### src/rtl/selectable_demux8.sv
// -----------------------------------------------------------------------------
// selectable_demux8
//
// Steers a signed 16-bit sample to one of eight registered channel outputs.
// Every channel switch passes through a blanking interval. During blanking all
// outputs hold, and the previously live channel stays frozen. When blanking
// ends, the old channel is parked and the new channel starts tracking `in` on
// the following edge. A request for channel 8..63 drops the block to idle.
//
// Parameters
//   HOLD_CYCLES : blanking length in clk cycles (0..255); 0 and 1 both give a
//                 single blanking cycle.
//   PARK_ZERO   : 1 -> deselected outputs are driven to 0,
//                 0 -> deselected outputs keep their last value.
//
// Ports
//   clk        in   rising-edge system clock
//   rst_n      in   asynchronous active-low reset
//   sel[5:0]   in   channel request (0..7 valid, 8..63 = no channel)
//   in[15:0]   in   signed sample
//   out0..out7 out  registered signed channel outputs
//   ch[2:0]    out  live channel index (meaningful while active=1)
//   active     out  a channel is live
//   busy       out  blanking in progress
//   dbg_state  out  FSM state (0 idle, 1 blank, 2 live) for observation
// -----------------------------------------------------------------------------
module selectable_demux8 #(
  parameter int unsigned HOLD_CYCLES = 16,
  parameter bit          PARK_ZERO   = 1'b1
) (
  input  logic               clk,
  input  logic               rst_n,
  input  logic [5:0]         sel,
  input  logic signed [15:0] in,
  output logic signed [15:0] out0,
  output logic signed [15:0] out1,
  output logic signed [15:0] out2,
  output logic signed [15:0] out3,
  output logic signed [15:0] out4,
  output logic signed [15:0] out5,
  output logic signed [15:0] out6,
  output logic signed [15:0] out7,
  output logic [2:0]         ch,
  output logic               active,
  output logic               busy,
  output logic [1:0]         dbg_state
);

  typedef enum logic [1:0] {
    S_IDLE  = 2'd0,
    S_BLANK = 2'd1,
    S_LIVE  = 2'd2
  } state_e;

  localparam logic [7:0] HOLD_LD = HOLD_CYCLES[7:0];

  state_e             state_q, state_d;
  logic [7:0]         cnt_q, cnt_d;
  logic [2:0]         tgt_q, tgt_d;
  logic [2:0]         ch_q, ch_d;
  logic [5:0]         sel_q, sel_d;
  logic signed [15:0] out_q [8];
  logic signed [15:0] out_d [8];

  logic               sel_chg;
  logic               sel_ok;
  logic [2:0]         sel_idx;
  logic signed [15:0] park_val;

  always_comb begin
    sel_chg  = (sel != sel_q);
    sel_ok   = (sel < 6'd8);
    sel_idx  = sel[2:0];
    // Value the current channel takes when it stops being live.
    park_val = PARK_ZERO ? 16'sd0 : out_q[ch_q];
  end

  always_comb begin
    state_d = state_q;
    cnt_d   = cnt_q;
    tgt_d   = tgt_q;
    ch_d    = ch_q;
    sel_d   = sel;
    out_d   = out_q;

    case (state_q)
      S_IDLE: begin
        // Idle is only entered on an invalid request, so any valid sel seen
        // here is a fresh request (reset also preloads sel_q with 63).
        if (sel_ok) begin
          state_d = S_BLANK;
          cnt_d   = HOLD_LD;
          tgt_d   = sel_idx;
        end
      end

      S_BLANK: begin
        if (sel_chg && !sel_ok) begin
          state_d     = S_IDLE;
          cnt_d       = 8'd0;
          out_d[ch_q] = park_val;
        end else if (sel_chg) begin
          cnt_d = HOLD_LD;
          tgt_d = sel_idx;
        end else if (cnt_q <= 8'd1) begin
          // The count is at its last step, so it reaches 0 on this edge.
          // Loads of 0 and 1 therefore both give a single blanking cycle.
          state_d     = S_LIVE;
          cnt_d       = 8'd0;
          out_d[ch_q] = park_val;
          ch_d        = tgt_q;
        end else begin
          cnt_d = cnt_q - 8'd1;
        end
      end

      S_LIVE: begin
        if (sel_chg && !sel_ok) begin
          state_d     = S_IDLE;
          out_d[ch_q] = park_val;
        end else if (sel_chg && (sel_idx != ch_q)) begin
          // The live channel is not written on this edge, so it freezes.
          state_d = S_BLANK;
          cnt_d   = HOLD_LD;
          tgt_d   = sel_idx;
        end else begin
          out_d[ch_q] = in;
        end
      end

      default: begin
        state_d = S_IDLE;
      end
    endcase
  end

  always_ff @(posedge clk or negedge rst_n) begin
    if (!rst_n) begin
      state_q <= S_IDLE;
      cnt_q   <= 8'd0;
      tgt_q   <= 3'd0;
      ch_q    <= 3'd0;
      sel_q   <= 6'd63;
      for (int i = 0; i < 8; i++) out_q[i] <= 16'sd0;
    end else begin
      state_q <= state_d;
      cnt_q   <= cnt_d;
      tgt_q   <= tgt_d;
      ch_q    <= ch_d;
      sel_q   <= sel_d;
      for (int i = 0; i < 8; i++) out_q[i] <= out_d[i];
    end
  end

  assign out0      = out_q[0];
  assign out1      = out_q[1];
  assign out2      = out_q[2];
  assign out3      = out_q[3];
  assign out4      = out_q[4];
  assign out5      = out_q[5];
  assign out6      = out_q[6];
  assign out7      = out_q[7];
  assign ch        = ch_q;
  assign active    = (state_q == S_LIVE);
  assign busy      = (state_q == S_BLANK);
  assign dbg_state = state_q;

endmodule
### config.mk
export PLATFORM = asap7
export DESIGN_NAME = selectable_demux8
export DESIGN_NICKNAME = d
export VERILOG_FILES = /design/src/rtl/selectable_demux8.sv
export SDC_FILE = /design/constraint.sdc
export NUM_CORES = 1
export LEC_CHECK = 0
export BUFFER_PORTS_ARGS = -buffer_cell BUFx2_ASAP7_75t_R
export CAP_MARGIN = 20
export CORE_UTILIZATION = 51
export CORNER = BC
export CTS_CLUSTER_SIZE = 24
export DETAILED_ROUTE_END_ITERATION = 16
export PLACE_DENSITY = 0.79
export SYNTH_ARGS = -nofsm -noshare
export SYNTH_HDL_FRONTEND = slang
export SYNTH_SLANG_ARGS = --single-unit
export TNS_END_PERCENT = 10
### constraint.sdc
# times in ps, capacitances in fF
create_clock -name clk -period 250 [get_ports clk]
set_input_delay 50 -clock clk [delete_from_list [all_inputs] [get_ports clk]]
set_output_delay 50 -clock clk [all_outputs]
set_load 0.5 [all_outputs]
### asap7_excerpts/config.mk
# From asap7/config.mk (excerpt)
# A value set with ?= is a default, which the design's own settings replace.
export DONT_USE_CELLS          = *x1p*_ASAP7* *xp*_ASAP7*
export DONT_USE_CELLS          += SDF* ICG*
export PLACE_DENSITY ?= 0.60
export MIN_ROUTING_LAYER       ?= M2
export MIN_CLK_ROUTING_LAYER   ?= M4
export MAX_ROUTING_LAYER       ?= M7
### asap7_excerpts/tech.lef
# From asap7/lef/asap7_tech_1x_201209.lef (excerpt)
LAYER M1
  TYPE ROUTING ;
  DIRECTION VERTICAL ;
  PITCH 0.036 ;
  WIDTH 0.018 ;
END M1
LAYER M2
  TYPE ROUTING ;
  DIRECTION HORIZONTAL ;
  WIDTH 0.018 ;
  PITCH 0.045 0.036 ;
END M2
LAYER M3
  TYPE ROUTING ;
  DIRECTION VERTICAL ;
  PITCH 0.036 ;
  WIDTH 0.018 ;
END M3
LAYER M4
  TYPE ROUTING ;
  DIRECTION HORIZONTAL ;
  PITCH 0.048 ;
  WIDTH 0.024 ;
END M4
LAYER M5
  TYPE ROUTING ;
  DIRECTION VERTICAL ;
  PITCH 0.048 ;
  WIDTH 0.024 ;
END M5
LAYER M6
  TYPE ROUTING ;
  DIRECTION HORIZONTAL ;
  PITCH 0.064 ;
  WIDTH 0.032 ;
END M6
LAYER M7
  TYPE ROUTING ;
  DIRECTION VERTICAL ;
  PITCH 0.064 ;
  WIDTH 0.032 ;
  TYPE ROUTING ;
  DIRECTION VERTICAL ;
END M7
# From asap7/lef/asap7sc7p5t_28_R_1x_220121a.lef (excerpt)
SITE asap7sc7p5t
  CLASS CORE ;
  SIZE 0.054 BY 0.270 ;
END asap7sc7p5t
### asap7_excerpts/setRC.tcl
# From asap7/setRC.tcl (excerpt)
# kohm/um and fF/um, for estimates until the routed wires are extracted.
set_layer_rc -layer M2 -resistance 4.62311E-02 -capacitance 1.84542E-01
set_layer_rc -layer M3 -resistance 3.63251E-02 -capacitance 1.53955E-01
set_layer_rc -layer M4 -resistance 2.03083E-02 -capacitance 1.89434E-01
set_layer_rc -layer M5 -resistance 1.93005E-02 -capacitance 1.71593E-01
set_layer_rc -layer M6 -resistance 1.18619E-02 -capacitance 1.76146E-01
set_layer_rc -layer M7 -resistance 1.25311E-02 -capacitance 1.47030E-01
set_wire_rc -signal -resistance 3.23151E-02 -capacitance 1.73323E-01
set_wire_rc -clock -resistance 5.13971E-02 -capacitance 1.44549E-01
### asap7_excerpts/cells.lib
/* An excerpt, not the whole library; the values are those that the flow read. Cells: for some kinds
   of gate, the type with the most instances after synthesis of run 1. Some cells of the worst setup
   path after synthesis of run 1 are included. Some of that path's arcs have their delay table, with
   only the index points near the path's slews and loads. Where several tables fit an arc's edges,
   the slowest sets its delay; tables that set no delay on this path are left out. The other tables
   are samples, cut to their first index points. Units and nominal conditions, the same in each
   file, are given once. Everything else is left out. */
/* asap7/lib/NLDM/asap7sc7p5t_INVBUF_RVT_FF_nldm_220122.lib.gz */
library (asap7sc7p5t_INVBUF_RVT_FF_nldm_211120) {
  delay_model : table_lookup;
  capacitive_load_unit (1,ff);
  leakage_power_unit : "1pW";
  time_unit : "1ps";
  voltage_unit : "1V";
  nom_temperature : 0;
  nom_voltage : 0.77;
  operating_conditions (PVT_0P77V_0C) {
    process : 1;
    temperature : 0;
    voltage : 0.77;
  }
  lu_table_template (delay_template_7x7_x1) {
    variable_1 : input_net_transition;
    variable_2 : total_output_net_capacitance;
  }
  cell (BUFx6f_ASAP7_75t_R) {
    area : 0.1458;
    pin (Y) {
      direction : output;
      function : "A";
      timing () {
        related_pin : "A";
        timing_sense : positive_unate;
        timing_type : combinational;
        cell_fall (delay_template_7x7_x1) {
          index_1 ("10, 20, 40, 80");
          index_2 ("2.88, 5.76, 11.52");
          values ( \
            "13.3651, 14.9841, 17.745", \
            "16.4406, 18.0847, 20.795", \
            "20.8547, 22.59, 25.426", \
            "27.0463, 28.9333, 31.9833" \
          );
        }
      }
    }
    pin (A) {
      direction : input;
      capacitance : 1.33316;
      rise_capacitance : 1.33316;
      fall_capacitance : 1.32962;
    }
  }
  cell (INVx1_ASAP7_75t_R) {
    area : 0.04374;
    leakage_power () {
      value : 32.6162;
    }
    pin (Y) {
      direction : output;
      function : "!A";
    }
    pin (A) {
      direction : input;
      capacitance : 0.683716;
      rise_capacitance : 0.683678;
      fall_capacitance : 0.683716;
    }
  }
}
/* asap7/lib/NLDM/asap7sc7p5t_OA_RVT_FF_nldm_211120.lib.gz */
library (asap7sc7p5t_OA_RVT_FF_nldm_211120) {
  lu_table_template (delay_template_7x7_x1) {
    variable_1 : input_net_transition;
    variable_2 : total_output_net_capacitance;
  }
  cell (OA211x2_ASAP7_75t_R) {
    area : 0.11664;
    pin (Y) {
      direction : output;
      function : "(A1 * B * C) + (A2 * B * C)";
      timing () {
        related_pin : "C";
        timing_sense : positive_unate;
        timing_type : combinational;
        when : "(A1 * A2 * B)";
        cell_fall (delay_template_7x7_x1) {
          index_1 ("10, 20, 40");
          index_2 ("1.44, 2.88");
          values ( \
            "28.6706, 31.5883", \
            "31.9513, 34.8739", \
            "39.046, 41.9706" \
          );
        }
      }
    }
    pin (A1) {
      direction : input;
      capacitance : 0.541166;
      rise_capacitance : 0.536639;
      fall_capacitance : 0.541166;
    }
    pin (A2) {
      direction : input;
      capacitance : 0.570419;
      rise_capacitance : 0.570067;
      fall_capacitance : 0.570419;
    }
    pin (B) {
      direction : input;
      capacitance : 0.437017;
      rise_capacitance : 0.437017;
      fall_capacitance : 0.430291;
    }
    pin (C) {
      direction : input;
      capacitance : 0.447261;
      rise_capacitance : 0.447261;
      fall_capacitance : 0.439142;
    }
  }
}
/* asap7/lib/NLDM/asap7sc7p5t_SIMPLE_RVT_FF_nldm_211120.lib.gz */
library (asap7sc7p5t_SIMPLE_RVT_FF_nldm_250407) {
  lu_table_template (delay_template_7x7) {
    variable_1 : input_net_transition;
    variable_2 : total_output_net_capacitance;
  }
  cell (NAND2x1_ASAP7_75t_R) {
    area : 0.08748;
    cell_leakage_power : 73.0228;
    leakage_power () {
      value : 73.0228;
    }
    pin (Y) {
      direction : output;
      function : "(!A) + (!B)";
      timing () {
        related_pin : "B";
        timing_sense : negative_unate;
        timing_type : combinational;
        cell_rise (delay_template_7x7) {
          index_1 ("10, 20, 40");
          index_2 ("0.72, 1.44");
          values ( \
            "7.80387, 9.91639", \
            "10.0462, 12.84", \
            "13.3297, 16.99" \
          );
        }
      }
    }
    pin (A) {
      direction : input;
      capacitance : 1.07898;
      rise_capacitance : 1.07898;
      fall_capacitance : 1.04531;
    }
    pin (B) {
      direction : input;
      capacitance : 1.08055;
      rise_capacitance : 1.07894;
      fall_capacitance : 1.08055;
    }
  }
  cell (OR3x1_ASAP7_75t_R) {
    area : 0.08748;
    pin (Y) {
      direction : output;
      function : "(A) + (B) + (C)";
      timing () {
        related_pin : "A";
        timing_sense : positive_unate;
        timing_type : combinational;
        cell_fall (delay_template_7x7) {
          index_1 ("5, 10");
          index_2 ("0.72, 1.44, 2.88");
          values ( \
            "17.9991, 20.5635, 24.8166", \
            "19.2306, 21.7854, 26.045" \
          );
        }
      }
    }
    pin (A) {
      direction : input;
      capacitance : 0.653695;
      rise_capacitance : 0.653695;
      fall_capacitance : 0.652467;
    }
    pin (B) {
      direction : input;
      capacitance : 0.613187;
      rise_capacitance : 0.60146;
      fall_capacitance : 0.613187;
    }
    pin (C) {
      direction : input;
      capacitance : 0.646268;
      rise_capacitance : 0.633163;
      fall_capacitance : 0.646268;
    }
  }
  cell (XNOR2x2_ASAP7_75t_R) {
    area : 0.16038;
    pin (Y) {
      direction : output;
      function : "(A * B) + (!A * !B)";
      timing () {
        related_pin : "A";
        timing_sense : negative_unate;
        timing_type : combinational;
        when : "!B";
        cell_fall (delay_template_7x7) {
          index_1 ("10, 20, 40");
          index_2 ("1.44, 2.88");
          values ( \
            "25.8455, 28.4222", \
            "28.2334, 30.7988", \
            "31.4746, 34.0404" \
          );
        }
      }
    }
    pin (A) {
      direction : input;
      capacitance : 1.08224;
      rise_capacitance : 1.07583;
      fall_capacitance : 1.08224;
    }
    pin (B) {
      direction : input;
      capacitance : 1.01434;
      rise_capacitance : 1.01434;
      fall_capacitance : 0.918217;
    }
  }
}
/* asap7/lib/NLDM/asap7sc7p5t_SEQ_RVT_FF_nldm_220123.lib */
library (asap7sc7p5t_SEQ_RVT_FF_nldm_220123) {
  lu_table_template (delay_template_7x7) {
    variable_1 : input_net_transition;
    variable_2 : total_output_net_capacitance;
  }
  power_lut_template (passive_power_template_7x1) {
    variable_1 : input_transition_time;
  }
  cell (DFFASRHQNx1_ASAP7_75t_R) {
    area : 0.37908;
    leakage_power () {
      value : 190.671;
    }
    pin (QN) {
      direction : output;
      function : "IQN";
      timing () {
        related_pin : "CLK";
        timing_sense : non_unate;
        timing_type : rising_edge;
        cell_rise (delay_template_7x7) {
          index_1 ("5, 10, 20");
          index_2 ("1.44, 2.88, 5.76");
          values ( \
            "40.4758, 46.3054, 55.9834", \
            "42.001, 47.8334, 57.5094", \
            "44.7092, 50.5411, 60.2201" \
          );
        }
      }
    }
    pin (CLK) {
      direction : input;
      capacitance : 0.503152;
      rise_capacitance : 0.503152;
      fall_capacitance : 0.502958;
      internal_power () {
        when : "(!D * !RESETN * !SETN * !QN)";
        rise_power (passive_power_template_7x1) {
          index_1 ("5, 10");
          values ( \
            "0.3345, 0.32966" \
          );
        }
      }
    }
    pin (D) {
      direction : input;
      capacitance : 0.623429;
      rise_capacitance : 0.623429;
      fall_capacitance : 0.620511;
    }
    pin (RESETN) {
      direction : input;
      capacitance : 0.802909;
      rise_capacitance : 0.802909;
      fall_capacitance : 0.800303;
    }
    pin (SETN) {
      direction : input;
      capacitance : 1.16446;
      rise_capacitance : 1.16211;
      fall_capacitance : 1.16446;
    }
    ff (IQN,IQNN) {
      clear : "!SETN";
      clocked_on : "CLK";
      next_state : "!D";
      preset : "!RESETN";
    }
  }
}
======== Yosys cells after proc, flatten, opt, wreduce, memory -nomap -nowiden ========
Index checks and enable logic that the tools add are counted.
cells by class
  $add $sub $neg .......................... 1
  eq/ne operators ......................... 13
  reductions and logical operators ........ 12
  magnitude comparators ................... 4
  muxes and demuxes ....................... 29
  bitwise logic cells ..................... 5
operators by type and width
  kind                                                                              count
  128-bit 2-to-1 mux                                                                5
  128-bit one-hot mux with 2 select lines                                           1
  128-bit AND                                                                       1
  128-bit bitwise mux                                                               1
  128-bit inverter                                                                  1
  16-bit demux with 3-bit select                                                    1
  8-bit 2-to-1 mux                                                                  6
  8-bit one-hot mux with 3 select lines                                             1
  16-bit 2-to-1 mux                                                                 1
  4-bit AND reduction                                                               4
  3-bit 2-to-1 mux                                                                  5
  2-bit 2-to-1 mux                                                                  6
  3-bit one-hot mux with 3 select lines                                             1
  8-bit by 1-bit less-or-equal comparator with 1-bit output, second input constant  1
  8-bit by 1-bit subtractor with 8-bit output, second input constant                1
  6-bit by 4-bit < comparator with 1-bit output, second input constant              1
  2-bit inequality test, second input constant                                      3
  3-bit by 1-bit inequality test with 1-bit output, second input constant           2
  6-bit inequality test                                                             1
  2-bit one-hot mux with 3 select lines                                             1
  6-bit AND reduction                                                               1
  4-bit greater-or-equal comparator, second input constant                          1
  4-bit by 1-bit < comparator with 1-bit output, second input constant              1
  2-bit by 1-bit inequality test with 1-bit output, second input constant           2
  12 further kinds                                                                  15
word-level totals
  register bits ........................... 150
  word-level logic and storage cells ...... 77
  output and inout port bits .............. 135
  bits of input ports ..................... 24

======== Longest topological paths before layout ========
Gate-level depths: netlist of run 1.
  word-level depth ........................ 11
  mapped depth ............................ 9
  mapped depth without buffers ............ 7

======== Least setup slack after synthesis of run 1 ========
OpenSTA, ideal clock, no wires.
  path kind ............................... register to register
  start ................................... register ch_q[2], in the netlist ch[2]
  end ..................................... register out_q (netlist bit out0[10])
  library setup time ...................... 14.7 ps
  arrival ................................. 232.6 ps
  buffers on the path ..................... 2
  stages on the path, launching flop included .. 9
  path slack .............................. 2.7 ps
  data required time ...................... 235.3 ps
  period minus slack after synthesis ...... 247.3 ps
  path through ............................ DFFASRHQNx1 -> XNOR2x2 -> OR3x1 -> OA211x2 -> BUFx6f -> OR4x2 -> BUFx6f -> NAND2x1 -> OA21x2
on the way
  longest elaborated chain between the ends .. 11
  elaborated cells on any way between the ends .. 19
  classes of those cells .................. 2 x order compare; 2 x eq/ne; 9 x mux; 3 x bitwise; 3 x reduce/logical
ends and longest elaborated chain
  what                                                                                                                             RTL line  source
  from (decl)                                                                                                                      60        logic [2:0] ch_q, ch_d;
  from (signal assigned)                                                                                                           149       ch_q <= ch_d;
  3-bit inverter with 4-bit output (not written as such)                                                                           --
  4-bit greater-or-equal comparator (not written as such) / 4-bit by 1-bit < comparator with 1-bit output (equally long branches)  --
  1-bit logical AND (not written as such)                                                                                          --
  16-bit 2-to-1 mux (not written as such)                                                                                          --
  16-bit demux with 3-bit select                                                                                                   --
  128-bit inverter (no line)                                                                                                       --
  128-bit AND (no line)                                                                                                            --
  128-bit 2-to-1 mux                                                                                                               105       end else if (cnt_q <= 8'd1) begin
  128-bit 2-to-1 mux                                                                                                               102       end else if (sel_chg) begin
  128-bit 2-to-1 mux                                                                                                               98        if (sel_chg && !sel_ok) begin
  128-bit one-hot mux with 2 select lines                                                                                          86        case (state_q)
  to (decl)                                                                                                                        62        logic signed [15:0] out_q [8];
Several ways; a longest one is shown, not always the timed one. The select of a mux whose other input is x is not followed.
A chain may end at the register's enable or synchronous reset.

======== Worst setup path in the final report of run 1 ========
  start ................................... register state_q[0], in the netlist dbg_state[0]
  end ..................................... register out_q (netlist bit out2[14])
on the way
  longest elaborated chain between the ends .. 3
  elaborated cells on any way between the ends .. 8
  classes of those cells .................. 5 x eq/ne; 1 x mux; 2 x reduce/logical
ends and longest elaborated chain
  what                                                                              RTL line  source
  from (decl)                                                                       57        state_e state_q, state_d;
  from (signal assigned)                                                            146       state_q <= state_d;
  2-bit == test / 2-bit by 1-bit == test with 1-bit output (equally long branches)  86
  3-bit inequality test (no line), or another cell as far along                     --
  4-bit AND reduction (no line)                                                     --
Several ways; a longest one is shown, not always the timed one.

======== The excerpt's cells in the synthesized netlist of run 1 ========
cells by type
  cell type         count  total area (um^2)
  DFFASRHQNx1       150    56.862
  NAND2x1           141    12.335
  INVx1             138    6.036
  BUFx6f            18     2.624
  OR3x1             6      0.525
  XNOR2x2           5      0.802
  OA211x2           2      0.233
  other types (26)  233    24.057
  all cells         693    103.474

======== Worst setup path after synthesis of run 1, arc by arc ========
OpenSTA, ideal clock, no wires.
launch
  path kind ............................... register to register
  launch clock arrival .................... 0.0 ps
arcs
  cell type    pins     transitions  input transition (ps)  output load (fF)  cell delay (ps)  output arrival (ps)
  DFFASRHQNx1  CLK->QN  rise->rise   0.0                    4.38              49.8             49.8
  XNOR2x2      A->Y     rise->fall   36.0                   0.65              29.4             79.3
  OR3x1        A->Y     fall->fall   7.1                    2.15              23.2             102.5
  OA211x2      C->Y     fall->fall   15.5                   1.33              30.3             132.7
  BUFx6f       A->Y     fall->fall   11.0                   4.89              14.8             147.5
  OR4x2        C->Y     fall->fall   7.6                    5.51              39.7             187.2
  BUFx6f       A->Y     fall->fall   22.7                   10.81             21.1             208.3
  NAND2x1      B->Y     fall->rise   13.0                   0.64              8.2              216.5
  OA21x2       B->Y     rise->rise   12.5                   0.62              16.1             232.6
end of the path
  arrival ................................. 232.6 ps
  data required time ...................... 235.3 ps
  path slack .............................. 2.7 ps

==> qor.yml, run 1 <==
status: "finished clean"
area_growth_pct: 28.0
p_leak_nw: 65.8
cp_top_family: "simple AND/OR/NAND/NOR gates"
async_reset_ff_frac: 1.00
end_kind: "register"
dp_hpwl_mm: 1.68
fmax_mhz: 4030
fin_tns_setup_ps: 0
grt_pass1_wl_mm: 3.59
finalSetupViolations: 0
clockBufferDepth: 2
num-nets-final: 1067
synth_top_area_share: 0.550
yosysWarnings: 1
crit_fanout: 15
initial_core_util: 0.519
report.power.total_w: 0.00416
die_area_um2: 264
remaining_drc_errors: 0
clk_latency_ps: 62
synth_compound_area_frac: 0.171
netlist_top_cells_area: "DFFASRHQNx1 55%, OA21x2 13%, NAND2x1 12%"
m2_length_um: 866
drive_gt1_frac: 0.400
whs_ps: 4.94
period_minus_slack_ps: 248
synthSimpleGateAreaFrac: 0.170
rows: 52
die_w_um: 16.2
synth_comb_area_leader: "compound AO/OA/AOI/OAI gates"
min-delay-start: "sel[3]"
synth_xor_area_frac: 0.0142
io_pins: 159
yosys.area_share.adder: 0
cts-htree-levels: 4
grt_setup_unrepaired: "yes"
r2r_end: "out2[14]"
ant_nets: 0
drtPass1Iterations: 4
crit_type: "reg2reg"
tightest_slew_ps: 91.6
cts_tree: "built"
place.gp.congestion: 0.602
grt_pass1_vias: 6772
cts_inserted_buffers: 17
r2r_start: "dbg_state[0]"
grt_max_degree: 45
maxSlewHeadroom: 0.714
crit_path_start_kind: "register"
crit_slowest_cell: "DFFASRHQNx1"
synth_most_common_cell: "DFFASRHQNx1"
synth_top_cell_by_area: "DFFASRHQNx1"
netlist_area_um2: 103
cts_root_buf: "BUFx4"
first_iter_violations: 165
cts_num_sinks: 150
r2r_slack_ps: 2
avgViaCountPerCell: 6.48
synth_common_cells: "150 x DFFASRHQNx1, 141 x NAND2x1, 138 x INVx1"
diodes: 0
ys_seq_elements: 150
grt_usage: 0.109
yosysSeqAreaShare: 0.550
synthFlopType: "DFFASRHQNx1"
power_density_nw_per_um2: 31400
rr_worst_depth: 7
crit_buf_inv: 2
die_h_um: 16.2
required_ps: 297
vias: 7511
fin_skew_ps: 4.56
core_um2: 199
whs_path_depth: 2
wl_mm: 2.38
fin_crit_sh: 0.992
drv_slew: 0
grt-ovfl-total: 0
synth_cell_types: 33
worst_path_largest_cell_delay_ps: 60
finalHoldViolCount: 0
cp.arrival_ps: 295
clk_pin_slew_worst_paths_ps: 13
portBuffers: 158
syn_area_per_cell_um2: 0.149
min_to: "sel_q[3]"
peakVddDrop_uv: 9370
maxCapViolCount: 0
wl_m4_um: 313
crit_chain: "BUFx3 -> XNOR2x2 -> OR4x1 -> OR4x2 -> BUFx6f -> NAND2x1 -> OA21x2"
wl_per_cell_um: 2.05
synth_cells: 693
wl_m3_mm: 1.13
hp-class: "in2reg"
## logic make-up (layout without fill, tap and decap cells)
logic type	after synthesis	count (layout)
other	1	150
xor gates and xnor gates	9	9
and+or+nand+nor	195	195
DFF	150	150
buffers and inverters	171	385
AOI/OAI and AO/OA	167	167
## registers in the layout, summed over array words and instances, names as in the netlist
name,count
ch,3
cnt_q,8
dbg_state,2
out0,16
out1,16
out2,16
out3,16
out4,16
out5,16
out6,16
out7,16
sel_q,6
tgt_q,3
## where the power goes
group,switching [W],internal (W)
Clock,0.000391,0.000513
Sequential,0.000282,0.00129
Combinational,0.000677,0.00101
## area by class of cell
| cell class | instances | area (um2) |
|---|---|---|
| Tie cell | 150 | 6.56 |
| Clock inverter | 10 | 1.21 |
| Inverter | 140 | 6.17 |
| Timing Repair Buffer | 213 | 17.5 |
| Fill cell | 1048 | 67.0 |
| Multi-Input combinational cell | 371 | 36.8 |
| Clock buffer | 22 | 4.36 |
| Tap cell | 104 | 3.03 |
| Sequential cell | 150 | 56.9 |
## stage by stage
stage	utilization	worst slack, ps	cells	cell area, um2
after global placement	0.633	-8.31	1120	126
after CTS	0.661	2.17	1153	132
final	0.664	1.94	1160	132
after floorplan	-	2.73	842	110
after global routing	0.664	-1.07	1160	132
after detailed placement	0.633	-10.7	1120	126
## worst max-delay path by stage
stage | from | end | slack (ps) | cells past startpoint
2_1_floorplan | ch[2] | out0[10] | 3 | 8
3_3_place_gp | sel[0] | out1[7] | -8 | 8
3_5_place_dp | sel[0] | out4[6] | -11 | 8
4_1_cts | dbg_state[0] | out2[1] | 2 | 8
5_1_grt | dbg_state[0] | out5[14] | -1 | 7
6_report | dbg_state[0] | out2[14] | 2 | 7
## layer usage
metal  vias up  global-route usage  part of all wire
M1        2704                   -                 -
M2        4128               0.259              0.36
M5           0              0.0292             0.029
M3         582               0.207              0.47
M7           -                   0                 0
M4          97              0.0418              0.13
M6           0                   0                 0
## cells in the final DEF, fill, tap and decap left out, drive strengths merged, types with 2 or more instances in the layout
cell type  netlist  routed
AND2            20      20
AND3             5       5
AND4             5       5
AO21             8       8
AO22             3       3
AO221            2       2
AOI21            5       5
BUF             31     235
DFFASRHQN      150     150
INV            140     149
NAND2          141     141
OA21           135     135
OA211            2       2
OAI21            4       4
OAI22            3       3
OR3              6       6
OR4             16      16
TIEHI            1     150
XNOR2            7       7
XOR2             2       2
## worst register-to-register path: stages (launching register included)
cell and delay [ps]:
DFFASRHQNx1 60, BUFx3 22, XNOR2x2 32, OR4x1 29, OR4x2 38, BUFx6f 22, NAND2x1 14, OA21x2 17
## repair_timing
item | 4_1_cts | 5_1_grt
setup buffers | 0 | 4
hold buffers | 1 | 1
setup endpoints to repair | 0 | 115
resized for setup | 0 | 1
hold endpoints to repair | 10 | 1
Power figures use the tool's default switching activity.
==> run 2: changes to the inputs <==
--- a/config.mk
+++ b/config.mk
@@ -5,8 +5,8 @@
 export SDC_FILE = /design/constraint.sdc
 export NUM_CORES = 1
 export LEC_CHECK = 0
-export BUFFER_PORTS_ARGS = -buffer_cell BUFx2_ASAP7_75t_R
-export CAP_MARGIN = 20
+export BUFFER_PORTS_ARGS = -buffer_cell BUFx3_ASAP7_75t_R
+export CAP_MARGIN = 0
 export CORE_UTILIZATION = 51
 export CORNER = BC
 export CTS_CLUSTER_SIZE = 24
==> run 2 against run 1 <==
Effect of this change: clock-buffer cell count rose by 1; first-iteration DRC count grew 25%; register-to-register slack about the same; worst setup slack better by 1.3 ps; clock power fell by 4.2%; worst hold slack got worse by 1.3 ps; largest cell class unchanged.
==> qor.yml, run 2 (synthesized netlist as in run 1, its figures left out) <==
end_kind: "register"
period_minus_slack_ps: 247
portBuffers: 158
report.power.total_w: 0.00425
cts_root_buf: "BUFx4"
initial_core_util: 0.519
crit_path_start_kind: "register"
wl_m4_um: 320
die_area_um2: 264
cts_tree: "built"
area_growth_pct: 29.9
worst_slack_ps: 3.25
crit_fanout: 17
tightest_slew_ps: 92.0
grt_usage: 0.108
multi_input_area_um2: 36.7
cts-htree-levels: 4
cts_num_sinks: 150
final_common_cell: "BUFx3"
io_pins: 159
finalSetupViolations: 0
power_density_nw_per_um2: 31600
pre_cts_slack_ps: -8.24
place.gp.congestion: 0.613
grt_pass1_vias: 6671
clk_latency_ps: 62
status: "finished clean"
routed.top_layer: "M5"
drive_gt1_frac: 0.400
remaining_drc_errors: 0
dpl_cell_area_um2: 129
register_area_um2: 56.9
ant_nets: 0
dp_hpwl_mm: 1.67
die_h_um: 16.2
clockBufferDepth: 2
wl_per_cell_um: 2.01
rows: 52
drv_slew: 0
wl_m3_mm: 1.06
fin_crit_sh: 0.987
num-nets-final: 1070
grt_pass1_wl_mm: 3.55
p_leak_nw: 68.8
finalHoldViolCount: 0
grt_setup_unrepaired: "yes"
nFillCells: 1009
peakVddDrop_uv: 8590
vias: 7541
m2_length_um: 855
layout_common_cells: "193 x BUFx3, 150 x DFFASRHQNx1, 150 x TIEHIx1"
fin_skew_ps: 4.18
final_area_um2: 134
cts_resized: 0
first_iter_violations: 206
diodes: 0
fmax_mhz: 4050
die_w_um: 16.2
grt_max_degree: 60
avgViaCountPerCell: 6.48
hp-class: "in2reg"
drtPass1Iterations: 4
cp.arrival_ps: 293
clk_pin_slew_worst_paths_ps: 12
core_um2: 199
grt-ovfl-total: 0
crit_type: "reg2reg"
cts_inserted_buffers: 17
required_ps: 297
maxCapViolCount: 0
wl_mm: 2.33
maxSlewHeadroom: 0.712
## run 2: cell types whose count changed in the layout (fill, tap and decap cells not counted), sizes merged
cell / delta
BUF: +4
INV: -1
## run 2: timing repair
item	CTS	global route
setup buffers	0	2
setup endpoints to repair	0	75
hold buffers	3	3
hold endpoints to repair	18	3
## run 2: routing by layer
layer | global-route usage | vias to the layer above
M2 | 0.267 | 4106
M7 | 0 | -
M6 | 0 | 0
M5 | 0.0360 | 0
M4 | 0.0353 | 100
M3 | 0.197 | 623
M1 | - | 2712
## run 2: critical path, cell delays in order (launching register included)
cell,delay (ps)
DFFASRHQNx1,46
XNOR2x2,27
OR4x1,31
OA211x2,32
OR4x2,40
BUFx6f,22
NAND2x1,11
OA21x2,17
## run 2: worst paths after layout
kind	cells after the start	end	slack (ps)	from
worst max register to register	7	out1[7]	3	sel_q[1]
max in group asynchronous	3	out1[2]	157	rst_n
worst min register to register	1	cnt_q[7]	39	cnt_q[7]
worst min-delay path	2	sel_q[1]	4	sel[1]
worst max-delay path	7	out1[7]	3	sel_q[1]
min in group asynchronous	2	cnt_q[1]	5	rst_n
## run 2: per-stage QoR
| step | hold slack [ps] | std cells | TNS [ps] | utilization |
|---|---|---|---|---|
| final | 3.64 | 1163 | 0 | 0.674 |
| after floorplan | 24.2 | 842 | 0 | - |
| after global routing | 0.0992 | 1163 | -1.03 | 0.674 |
| after detailed placement | 37.5 | 1123 | -448 | 0.644 |
| after CTS | 0.629 | 1158 | 0 | 0.672 |
| after global placement | 37.2 | 1123 | -311 | 0.644 |
## run 2: final cells by class
class / instances / area share
clock buffer: 23 / 0.0322
multi-input combinational: 371 / 0.273
tie: 150 / 0.0488
tap: 104 / 0.0226
inverter: 140 / 0.0459
timing repair buffer: 216 / 0.147
clock inverter: 9 / 0.00727
sequential: 150 / 0.423
## run 2: power by group
| part | total, W | internal [W] | leakage [nW] | switching (W) |
|---|---|---|---|---|
| logic | 0.00181 | 0.00112 | 47.5 | 0.000688 |
| clock network | 0.000866 | 0.000498 | 4.62 | 0.000369 |
| registers | 0.00157 | 0.00129 | 16.7 | 0.000278 |
==> run 3: changes to the inputs <==
--- a/config.mk
+++ b/config.mk
@@ -7,11 +7,10 @@
 export LEC_CHECK = 0
 export BUFFER_PORTS_ARGS = -buffer_cell BUFx3_ASAP7_75t_R
 export CAP_MARGIN = 0
-export CORE_UTILIZATION = 51
+export CORE_UTILIZATION = 25
 export CORNER = BC
 export CTS_CLUSTER_SIZE = 24
 export DETAILED_ROUTE_END_ITERATION = 16
-export PLACE_DENSITY = 0.79
 export SYNTH_ARGS = -nofsm -noshare
 export SYNTH_HDL_FRONTEND = slang
 export SYNTH_SLANG_ARGS = --single-unit
==> run 3 against run 2 <==
Effect of this change: the run now ends with setup timing unresolved; largest cell class unchanged; clock power grew 2.5%; wire length grew 22%; combinational power is essentially flat; register-to-register slack worse by 5 ps; design area is 1.8% higher; critical endpoint is now out7[10]; clock-buffer cell count fell by 3; sequential power about the same; worst setup slack got worse by 4.7 ps; maximum frequency decreased by 1.9%; global-route usage shrank 3.8 points; core utilization down 34 points; worst hold slack got worse by 1.2 ps.
==> qor.yml, run 3 (synthesized netlist as in run 1, its figures left out) <==
status: "finished with violations"
violations: "setup timing"
pwr-share-clk: 0.207
fin_skew_ps: 4.60
period_minus_slack_ps: 251
die_area_um2: 499
maxCapViolCount: 0
grt_max_degree: 40
clk_pin_slew_worst_paths_ps: 13
finalHoldViolCount: 0
grt_usage: 0.0697
required_ps: 298
utilization: 0.333
ant_nets: 0
drive_gt1_frac: 0.406
r2r_slack_ps: -1
area_growth_pct: 32.3
wl_per_cell_um: 2.33
die_w_um: 22.3
grt_pass1_wl_mm: 4.16
combPwrFrac: 0.427
drv_slew: 0
peakVddDrop_uv: 7990
end_kind: "register"
cp.arrival_ps: 300
crit_fanout: 13
clockBufferDepth: 2
avgViaCountPerCell: 6.10
crit_path_start_kind: "register"
core_um2: 411
num-nets-final: 1079
place.gp.congestion: 0.535
cp_top_family: "simple AND/OR/NAND/NOR gates"
cts_num_sinks: 150
switching_share: 0.318
final_common_cell: "BUFx3"
diodes: 0
wl_mm: 2.84
crit_buf_inv: 2
hp-class: "in2async"
maxSlewHeadroom: 0.727
p_int_w: 0.00292
clk_latency_ps: 64
grt-ovfl-total: 0
power_density_nw_per_um2: 31300
layout_common_cells: "194 x BUFx3, 150 x DFFASRHQNx1, 150 x TIEHIx1"
finalSetupViolations: 5
fmax_mhz: 3980
drtPass1Iterations: 4
p_leak_nw: 70.8
fin_crit_sh: 1.01
worst_slack_ps: -1.43
portBuffers: 158
worst_path_largest_cell_delay_ps: 48
io_pins: 159
first_iter_violations: 148
grt_pass1_vias: 6764
crit_type: "reg2reg"
grt_setup_unrepaired: "yes"
nFillCells: 1963
crit_chain: "BUFx3 -> OAI22x1 -> OR4x1 -> OA211x2 -> OR4x2 -> BUFx6f -> NAND2x1 -> OA21x2"
cts_inserted_buffers: 17
dp_hpwl_mm: 1.99
seqPwrFrac: 0.366
vias: 7419
cts-htree-levels: 4
pre_cts_slack_ps: -15.5
rows: 75
tightest_slew_ps: 87.4
cts_root_buf: "BUFx4"
remaining_drc_errors: 0
initial_core_util: 0.252
die_h_um: 22.3
power_switching_w: 0.00136
cts_tree: "built"
crit_slowest_cell: "DFFASRHQNx1"
run 3: power groups by stage:
stage / Sequential, W / Clock (W) / Combinational [W]
finish: 0.00157 / 0.000888 / 0.00183
CTS: 0.00157 / 0.000904 / 0.00185
floorplan: 0.00155 / 0 / 0.00117
global placement: 0.00159 / 0 / 0.00182
global route: 0.00159 / 0.000932 / 0.00193
detailed placement: 0.00158 / 0 / 0.00184
run 3: what timing repair did:
item / CTS / global route
endpoints found under the setup margin: 71 / 128
gates resized for setup: 1 / 2
hold buffers: 9 / 0
endpoints found under the hold margin: 22 / 0
pin swaps: 5 / 4
cloned: 0 / 2
setup buffers: 3 / 5
run 3: routing by layer:
layer,vias up,part of all wire,wire length [um],global-route usage
M7,-,0,0,0
M6,0,0,0,0
M5,0,0.031,87,0.0220
M4,93,0.069,196,0.0232
M3,419,0.46,1300,0.127
M2,4177,0.44,1260,0.172
M1,2730,-,-,-
run 3: worst paths after layout:
path                                from        to  cells after the start
worst max-delay path            sel_q[2]  out7[10]                      8
worst min register to register  cnt_q[7]  cnt_q[7]                      1
worst min-delay path               rst_n   out0[1]                      2
max in group asynchronous          rst_n  out5[13]                      3
worst max register to register  sel_q[2]  out7[10]                      8
min in group clk                  sel[4]  sel_q[4]                      3
run 3: layout make-up:
type / count / area [um2] / share of cell area
flip-flops and latches: 150 / 56.9 / 0.415
multi-input cells: 371 / 36.7 / 0.268
repair buffers: 225 / 20.9 / 0.153
tie cells: 150 / 6.56 / 0.0479
inverters: 140 / 6.17 / 0.0451
well taps: 150 / 4.37 / 0.0320
clock buffers: 20 / 4.07 / 0.0297
clock inverters: 11 / 1.25 / 0.00916
run 3: metrics by stage:
| step | setup TNS, ps | instances | power (W) | instance area [um2] | hold slack [ps] |
|---|---|---|---|---|---|
| after floorplan | 0 | 842 | 0.00272 | 110 | 24.2 |
| after global placement | -1351 | 1167 | 0.00341 | 130 | 35.8 |
| after detailed placement | -1361 | 1167 | 0.00342 | 130 | 36.5 |
| after CTS | -24.9 | 1210 | 0.00432 | 136 | 0.123 |
| after global routing | -404 | 1217 | 0.00445 | 137 | 1.33 |
| final | -5.27 | 1217 | 0.00428 | 137 | 2.40 |
